`src/rtl/led_matrix_frame_ctrl_if.sv`:
```
// Host-side register bus of the LED matrix frame controller: row writes,
// swap request/pending handshake and the PWM brightness setting.
interface led_matrix_frame_ctrl_if #(
   parameter int PWM_BITS = 4
);
   logic                wr_en;
   logic [2:0]          wr_row;
   logic [7:0]          wr_data;
   logic                swap_req;
   logic [PWM_BITS-1:0] brightness;
   logic                swap_pending;

   modport master (
      output wr_en, wr_row, wr_data, swap_req, brightness,
      input  swap_pending
   );

   modport slave (
      input  wr_en, wr_row, wr_data, swap_req, brightness,
      output swap_pending
   );
endinterface

```
`src/rtl/led_matrix_frame_ctrl.sv`:
```
// Double-buffered 8x8 frame store with frame-aligned swap and frame-granular
// PWM output enable for the row/column scan driver.

// One matrix row: host-written back byte plus the displayed front byte.
module led_matrix_row_cell (
   input  logic       clock,
   input  logic       reset,
   input  logic       wr_sel,
   input  logic [7:0] wr_data,
   input  logic       swap,
   output logic [7:0] front_row
);
   logic [7:0] back_q, back_d;
   logic [7:0] front_q, front_d;

   // The copy takes the pre-edge back byte, so a same-edge write lands only in back.
   always_comb begin
      back_d  = wr_sel ? wr_data : back_q;
      front_d = swap ? back_q : front_q;
   end

   always_ff @(posedge clock or posedge reset) begin
      if (reset) begin
         back_q  <= '0;
         front_q <= '0;
      end else begin
         back_q  <= back_d;
         front_q <= front_d;
      end
   end

   assign front_row = front_q;
endmodule

module led_matrix_frame_ctrl #(
   parameter int PWM_BITS = 4
) (
   input  logic                    clock,
   input  logic                    reset,
   led_matrix_frame_ctrl_if.slave  hif,
   output logic                    frame_start,
   output logic [63:0]             disp_data,
   output logic                    disp_oe
);
   localparam int NUM_ROWS = 8;
   localparam int ROW_W    = 8;

   logic [2:0]          phase_q, phase_d;
   logic                pend_q, pend_d;
   logic [PWM_BITS-1:0] fcnt_q, fcnt_d;
   logic [PWM_BITS-1:0] bright_q, bright_d;
   logic                oe_q, oe_d;
   logic                fs_q, fs_d;
   logic                boundary;
   logic                swap_now;

   logic [NUM_ROWS-1:0]            wr_sel;
   logic [NUM_ROWS-1:0][ROW_W-1:0] front_rows;

   assign boundary = (phase_q == 3'd7);
   assign swap_now = boundary && pend_q;

   for (genvar r = 0; r < NUM_ROWS; r++) begin : g_row
      assign wr_sel[r] = hif.wr_en && (hif.wr_row == 3'(r));

      led_matrix_row_cell u_row (
         .clock     (clock),
         .reset     (reset),
         .wr_sel    (wr_sel[r]),
         .wr_data   (hif.wr_data),
         .swap      (swap_now),
         .front_row (front_rows[r])
      );
   end

   always_comb begin
      phase_d  = phase_q + 3'd1;
      fs_d     = (phase_d == 3'd0);
      pend_d   = pend_q;
      fcnt_d   = fcnt_q;
      bright_d = bright_q;
      oe_d     = oe_q;

      // A boundary with a pending swap retires it even if swap_req is high again.
      if (swap_now)
         pend_d = 1'b0;
      else if (hif.swap_req)
         pend_d = 1'b1;

      if (boundary) begin
         fcnt_d = fcnt_q + 1'b1;
         if (fcnt_d == '0)
            bright_d = hif.brightness;
         // Post-edge values so a newly latched brightness rules frame 0 of its period.
         oe_d = (fcnt_d < bright_d);
      end
   end

   always_ff @(posedge clock or posedge reset) begin
      if (reset) begin
         phase_q  <= 3'd0;
         pend_q   <= 1'b0;
         fcnt_q   <= '0;
         bright_q <= '0;
         oe_q     <= 1'b0;
         fs_q     <= 1'b1;
      end else begin
         phase_q  <= phase_d;
         pend_q   <= pend_d;
         fcnt_q   <= fcnt_d;
         bright_q <= bright_d;
         oe_q     <= oe_d;
         fs_q     <= fs_d;
      end
   end

   assign hif.swap_pending = pend_q;
   assign frame_start      = fs_q;
   assign disp_data        = front_rows;
   assign disp_oe          = oe_q;
endmodule

```
`src/flat_wrapper.sv`:
```
// flat-port wrapper written by rule: the top's interface ports become plain ports
module led_matrix_frame_ctrl_flat 
#(
   parameter int PWM_BITS = 4
)
  (clock, reset, frame_start, disp_data, disp_oe, hif_wr_en, hif_wr_row, hif_wr_data, hif_swap_req, hif_brightness, hif_swap_pending);
  led_matrix_frame_ctrl_if #(.PWM_BITS(PWM_BITS)) hif_i ();
  input  logic clock;
  input  logic reset;
  output logic frame_start;
  output logic [63:0] disp_data;
  output logic disp_oe;
  input wire logic [$bits(hif_i.wr_en)-1:0] hif_wr_en;
  input wire logic [$bits(hif_i.wr_row)-1:0] hif_wr_row;
  input wire logic [$bits(hif_i.wr_data)-1:0] hif_wr_data;
  input wire logic [$bits(hif_i.swap_req)-1:0] hif_swap_req;
  input wire logic [$bits(hif_i.brightness)-1:0] hif_brightness;
  output wire logic [$bits(hif_i.swap_pending)-1:0] hif_swap_pending;
  assign hif_i.wr_en = hif_wr_en;
  assign hif_i.wr_row = hif_wr_row;
  assign hif_i.wr_data = hif_wr_data;
  assign hif_i.swap_req = hif_swap_req;
  assign hif_i.brightness = hif_brightness;
  assign hif_swap_pending = hif_i.swap_pending;
  led_matrix_frame_ctrl #(.PWM_BITS(PWM_BITS)) u_core (.clock(clock), .reset(reset), .hif(hif_i), .frame_start(frame_start), .disp_data(disp_data), .disp_oe(disp_oe));
endmodule
```
`config.mk`:
```
export PLATFORM = ihp-sg13g2
export DESIGN_NAME = led_matrix_frame_ctrl_flat
export DESIGN_NICKNAME = d
export VERILOG_FILES = /design/src/rtl/led_matrix_frame_ctrl_if.sv /design/src/rtl/led_matrix_frame_ctrl.sv /design/src/flat_wrapper.sv
export SDC_FILE = /design/constraint.sdc
export NUM_CORES = 1
export LEC_CHECK = 0
export BUFFER_PORTS_ARGS = -buffer_cell sg13g2_buf_4
export CAP_MARGIN = 10
export CORE_MARGIN = 20
export CORE_UTILIZATION = 45
export DETAILED_ROUTE_END_ITERATION = 10
export PLACE_DENSITY_LB_ADDON = 0.1
export SYNTH_ARGS = -nofsm -noshare
export SYNTH_HDL_FRONTEND = slang
export SYNTH_SLANG_ARGS = --single-unit
export TNS_END_PERCENT = 50
```
`constraint.sdc`:
```
create_clock -name clock -period 7.2 [get_ports clock]
set_input_delay 1.44 -clock clock [delete_from_list [all_inputs] [get_ports clock]]
set_output_delay 1.44 -clock clock [all_outputs]
set_load 0.005 [all_outputs]
```
==> flow_metrics.tcl, run 1 <==
set metrics [dict create \
    skew_ps 4.98 \
    fmax_ghz 0.409 \
    clock_path_buffers 3 \
    grt_busiest_layer "Metal2" \
    syn_avg_cell_area_um2 28.7 \
    violations "fanout limit" \
    holdCritPathClass "reg2reg" \
    r2r_cells 5 \
    worstHoldStart "u_core.fcnt_q[0]" \
    antenna_found_initial 0 \
    min_to "u_core.fcnt_q[0]" \
    track_usage_pct 6.55 \
    grtUsagemetal2_pct 15.6 \
    grt-ovfl-total 0 \
    grt_max_degree 17 \
    initial_core_util_pct 45.9 \
    cts_buffers 49 \
    root_buffer "buf_8" \
    rows 39 \
    swShare_pct 15.9 \
    reg2reg_setup_slack_ps 5600 \
    drc_errors 0 \
    max_stage_delay_ps 210 \
    grtUsagemetal4_pct 0.0372 \
    cts_sinks 142 \
    synth_area_leaders "dfrbpq_1, mux2_1, buf_4" \
    ys_seq_area_share_pct 68.6 \
    critical_path_class "in2async" \
    post-cts-setup-buffer-count 0 \
    crit_top_cell "buf_1" \
    finalWorstPathRequiredPeriod_ps 2440 \
    hold_violations 0 \
    utilization_pct 59.0 \
    die_h_um 190 \
    io_pins 86 \
    worstSkewPairLatency_ps 360 \
    hold_buffers 0 \
    clkPwrFrac_pct 38.2 \
    globalplace.congestion 0.500 \
    finalSetupTns_ps 0 \
    core-area_um2 22100 \
    die_area_um2 36100 \
    maxSlewViolCount 0 \
    yosys.area.top_type_share_pct 68.6 \
    grt_pass1_wl_mm 26.4 \
    worstReg2RegEnd "u_core.g_row[5].u_row.front_row[2]" \
    post_drt_wl_per_cell_um 32.8 \
    rr_startpoint "u_core.phase_q[0]" \
    fin_nets 527 \
    setup.worst_path.end_class "asynchronous set/reset pin" \
    power_frac_seq_pct 53.5 \
    holdPathStages 1 \
    p_total_mw 2.46 \
    rsz0062_at_grt "false" \
    power.density_nw_per_um2 189 \
    die_w_um 190 \
    start_kind "input pin" \
    switching_power_uw 391 \
    cts_tree "built" \
    vias 3168 \
    crit_slowest_cell "buf_1" \
    relSlewSlack_pct 73.9 \
    use_metal3_pct 11.0 \
    fin_crit_sh_pct 33.9 \
    path_clk_slew_ps 30 \
    cap_violations 0 \
    drt_iter0_markers 120 \
    cp_max_fo 8 \
    dr.pass1.iters 4 \
    syn_nets 372 \
    netlist_area_um2 10100 \
    pwr-share-comb_pct 8.3 \
    h-tree-depth 5 \
    antenna_cells 0 \
    synth_area_leader_cell "dfrbpq_1" \
    required_ps 7400 \
    p_int_mw 2.07 \
    final_common_cell "dfrbpq_1" \
    syn_inst 353 \
    synth-seq-cells 142 \
    synth_cell_type_count 24 \
    area_growth_pct 28.5 \
    leakage_nw 690 \
    final_cell_mix "dfrbpq_1, mux2_1, buf_4" \
    hpwl_mm 12.2 \
    viasPerCell 6.09 \
    postCtsResizedCells 0 \
    ir_drop_uv 1850 \
    routed_wl_mm 17.1 \
    yosys_warnings 1 \
    nWellTaps 0 \
    io_buffers 85 \
    drv_fanout 1 \
    arrival_ps 2640 \
    path_cells "buf_4, inv_1, buf_1, buf_1, buf_1, buf_1, buf_1" \
    n_fill_cell 1033 \
    drive_gt1_share_pct 26.5 \
    worst_pin_slew_ps 654 \
    status "complete, but fails checks" \
    ant_nets 0 \
    grt_pass1_vias 3666 \
    setup_viol 0 \
]
## layout make-up
| type | count | area [µm²] | area share [%] |
|---|---|---|---|
| Sequential cell | 142 | 6960 | 53.4 |
| Multi-Input combinational cell | 188 | 2980 | 22.8 |
| Clock buffer | 49 | 1500 | 11.5 |
| Timing Repair Buffer | 119 | 1480 | 11.4 |
| Clock inverter | 14 | 76.2 | 0.585 |
| Inverter | 8 | 43.5 | 0.334 |
## layer usage
layer	part of all wire (%)	routed length, µm	up-vias
Metal4	0.42	71	0
Metal3	47	7990	12
Metal2	53	9000	1453
Metal1	-	-	1703
Metal5	0	0	-
## sequential cells by signal (all words and copies together) (netlist names)
register,count
u_core.bright_q,4
u_core.disp_oe,1
u_core.fcnt_q,4
u_core.frame_start,1
u_core.g_row.u_row.back_q,64
u_core.g_row.u_row.front_row,64
u_core.hif.swap_pending,1
u_core.phase_q,3
## cells by family after synthesis
family	share of synthesized area [%]
DFF	68.6
xor gates and xnor gates	1.00
and+or+nand+nor	2.99
buffers and inverters	2.08
AOI/OAI and AO/OA	1.73
muxes	23.6
## cell usage after synthesis
master	number
a21o_1	1
a21oi_1	4
a221oi_1	3
a22oi_1	1
and2_1	1
and3_1	1
buf_1	4
buf_2	4
buf_4	7
dfrbpq_1	142
inv_1	8
mux2_1	132
nand2_1	7
nand2_2	1
nand2b_1	2
nand3_1	7
nand4_1	3
nor2_1	4
nor2b_1	2
nor3_1	1
nor3_2	3
o21ai_1	8
xnor2_1	4
xor2_1	3
## per-stage QoR
stage          std cells  area [µm²]  hold WS, ps  setup WS [ps]
2_1_floorplan        353       10100          280           3130
3_3_place_gp         457       11500          290           4420
3_5_place_dp         457       11500          289           4370
4_1_cts              520       13000          302           4740
5_1_grt              520       13000          309           4640
6_report             520       13000          293           4760
## worst max-delay path: cells and delay by family
family	cells	cell delay [ps]
buffers and inverters	7	1190
## worst max path at each step
| stage | from | to | slack [ps] | depth (start not counted) |
|---|---|---|---|---|
| global placement | reset | u_core.g_row[3].u_row.front_row[5] | 4420 | 7 |
| floorplan | reset | u_core.bright_q[0] | 3130 | 1 |
| finish | reset | u_core.g_row[3].u_row.back_q[5] | 4760 | 7 |
| detailed placement | reset | u_core.g_row[3].u_row.back_q[5] | 4370 | 7 |
| CTS | reset | u_core.g_row[3].u_row.back_q[5] | 4740 | 7 |
| global route | reset | u_core.g_row[3].u_row.back_q[5] | 4640 | 7 |
## power by group through the flow
stage / registers (mW) / logic [mW] / clock network, mW
global placement: 1.32 / 0.208 / 0
global route: 1.33 / 0.224 / 0.986
CTS: 1.32 / 0.211 / 0.949
detailed placement: 1.32 / 0.211 / 0
floorplan: 1.31 / 0.0890 / 0
finish: 1.32 / 0.204 / 0.940
(Power assumes the default switching activity.)
==> run 2, diff against run 1 <==
==> constraint.sdc (replaced) <==
create_clock -name clock -period 2.1 [get_ports clock]
set_input_delay 0.42 -clock clock [delete_from_list [all_inputs] [get_ports clock]]
set_output_delay 0.42 -clock clock [all_outputs]
set_load 0.005 [all_outputs]
==> run 2 against run 1 <==
- the run still ends with fanout limit unresolved
- largest power group unchanged
- critical path type is now reg2reg
- combinational power increased to 3.5 times the previous value
- highest routed layer unchanged
- routed wire length increased by 3.9%
- sequential share of layout area decreased by 0.22 points
==> flow_metrics.tcl, run 2 (synthesis gave the netlist of run 1 again) <==
set metrics [dict create \
    status "complete, but fails checks" \
    violations "fanout limit" \
    cts_tree "built" \
    rows 39 \
    min_to "u_core.bright_q[2]" \
    reg2reg_setup_slack_ps 840 \
    hold_violations 0 \
    final_common_cell "dfrbpq_1" \
    required_ps 2350 \
    holdCritPathClass "in2reg" \
    rsz0062_at_grt "false" \
    dr.pass1.iters 4 \
    relSlewSlack_pct 79.1 \
    drv_fanout 1 \
    finalSetupTns_ps 0 \
    track_usage_pct 6.85 \
    path_cells "nand4_1, buf_4, buf_1, mux2_1" \
    r2r_cells 4 \
    die_h_um 190 \
    path_depth 4 \
    clock_path_buffers 3 \
    antenna_cells 0 \
    worstSkewPairLatency_ps 370 \
    grt_max_degree 17 \
    h-tree-depth 5 \
    grt_pass1_vias 3722 \
    finalWorstPathRequiredPeriod_ps 1260 \
    die_area_um2 36100 \
    io_pins 86 \
    arrival_ps 1510 \
    drive_gt1_share_pct 26.8 \
    final_cell_mix "dfrbpq_1, mux2_1, buf_4" \
    hold_buffers 0 \
    io_buffers 85 \
    cts_buffers 49 \
    grt_pass1_wl_mm 27.4 \
    setup.worst_path.end_class "register" \
    setup_viol 0 \
    max_stage_delay_ps 320 \
    skew_ps 6.43 \
    cp_max_fo 8 \
    fin_crit_sh_pct 60.1 \
    worst_pin_slew_ps 524 \
    critical_path_class "reg2reg" \
    cp_top_family "buffers and inverters" \
    fmax_ghz 0.793 \
    die_w_um 190 \
    fin_nets 533 \
    whs_ps 217 \
    area_growth_pct 29.1 \
    power.density_nw_per_um2 646 \
    cts_sinks 142 \
    rr_startpoint "u_core.phase_q[0]" \
    cap_violations 0 \
    ant_nets 0 \
    nWellTaps 0 \
    drt_iter0_markers 124 \
    start_kind "register" \
    globalplace.congestion 0.507 \
    grt-ovfl-total 0 \
    root_buffer "buf_8" \
    hpwl_mm 12.5 \
    post-cts-setup-buffer-count 0 \
    path_clk_slew_ps 30 \
    post_drt_wl_per_cell_um 33.7 \
    routed_wl_mm 17.7 \
    viasPerCell 6.19 \
    antenna_found_initial 0 \
    worstReg2RegEnd "u_core.g_row[3].u_row.front_row[0]" \
    holdPathStages 3 \
    core-area_um2 22100 \
    ir_drop_uv 12000 \
    path_buf_inv 2 \
    leakage_nw 685 \
    maxSlewViolCount 0 \
    worstHoldStart "hif_brightness[2]" \
    postCtsResizedCells 0 \
    vias 3258 \
    initial_core_util_pct 45.9 \
    crit_slowest_cell "nand4_1" \
    drc_errors 0 \
]
run 2: changes by cell type in the layout (fill, tap and decap cells not counted):
cell and change:
buf_2 +1, inv_1 -1, inv_2 +1, buf_1 +4, buf_4 +1
run 2: per-layer routing:
metal / routed length (µm) / part of all wire, % / global-route usage, % / vias to the layer above
Metal5: 0 / 0 / 0 / -
Metal4: 136 / 0.77 / 0.0372 / 0
Metal3: 8250 / 47 / 11.3 / 16
Metal2: 9330 / 53 / 16.7 / 1523
Metal1: - / - / - / 1719
run 2: worst max-delay path by stage:
stage / start / to / slack [ps]
finish: u_core.phase_q[0] / u_core.g_row[3].u_row.front_row[0] / 840
CTS: u_core.phase_q[0] / u_core.g_row[3].u_row.front_row[5] / 770
floorplan: reset / u_core.bright_q[0] / 230
global route: u_core.phase_q[0] / u_core.g_row[6].u_row.front_row[0] / 690
detailed placement: hif_wr_row[1] / u_core.g_row[4].u_row.back_q[5] / 670
global placement: hif_wr_row[1] / u_core.g_row[4].u_row.back_q[2] / 730
run 2: cell type report:
class,instances,area (µm²)
multi-input combinational,188,2980
sequential,142,6960
clock inverter,14,76.2
clock buffer,49,1500
inverter,8,45.4
timing repair buffer,125,1530
fill,1047,8990
run 2: stage by stage:
| step | total power, mW | setup WS, ps | util [%] | instances | cell area, µm² |
|---|---|---|---|---|---|
| after floorplan | 4.78 | 235 | - | 353 | 10100 |
| after global placement | 5.26 | 728 | 52.1 | 463 | 11500 |
| after detailed placement | 5.27 | 672 | 52.1 | 463 | 11500 |
| after CTS | 8.52 | 774 | 59.3 | 526 | 13100 |
| after global routing | 8.73 | 687 | 59.3 | 526 | 13100 |
| final | 8.45 | 839 | 59.3 | 526 | 13100 |
run 2: where the power goes:
part,internal (mW),total (mW),switching [mW]
clock,2.27,3.23,0.958
sequential,4.31,4.51,0.202
combinational,0.508,0.708,0.200
run 2: worst reg2reg max path, stage delays in order (launching register included):
cell      delay, ps
dfrbpq_1        240
nand4_1         320
buf_4           200
buf_1           200
mux2_1          190
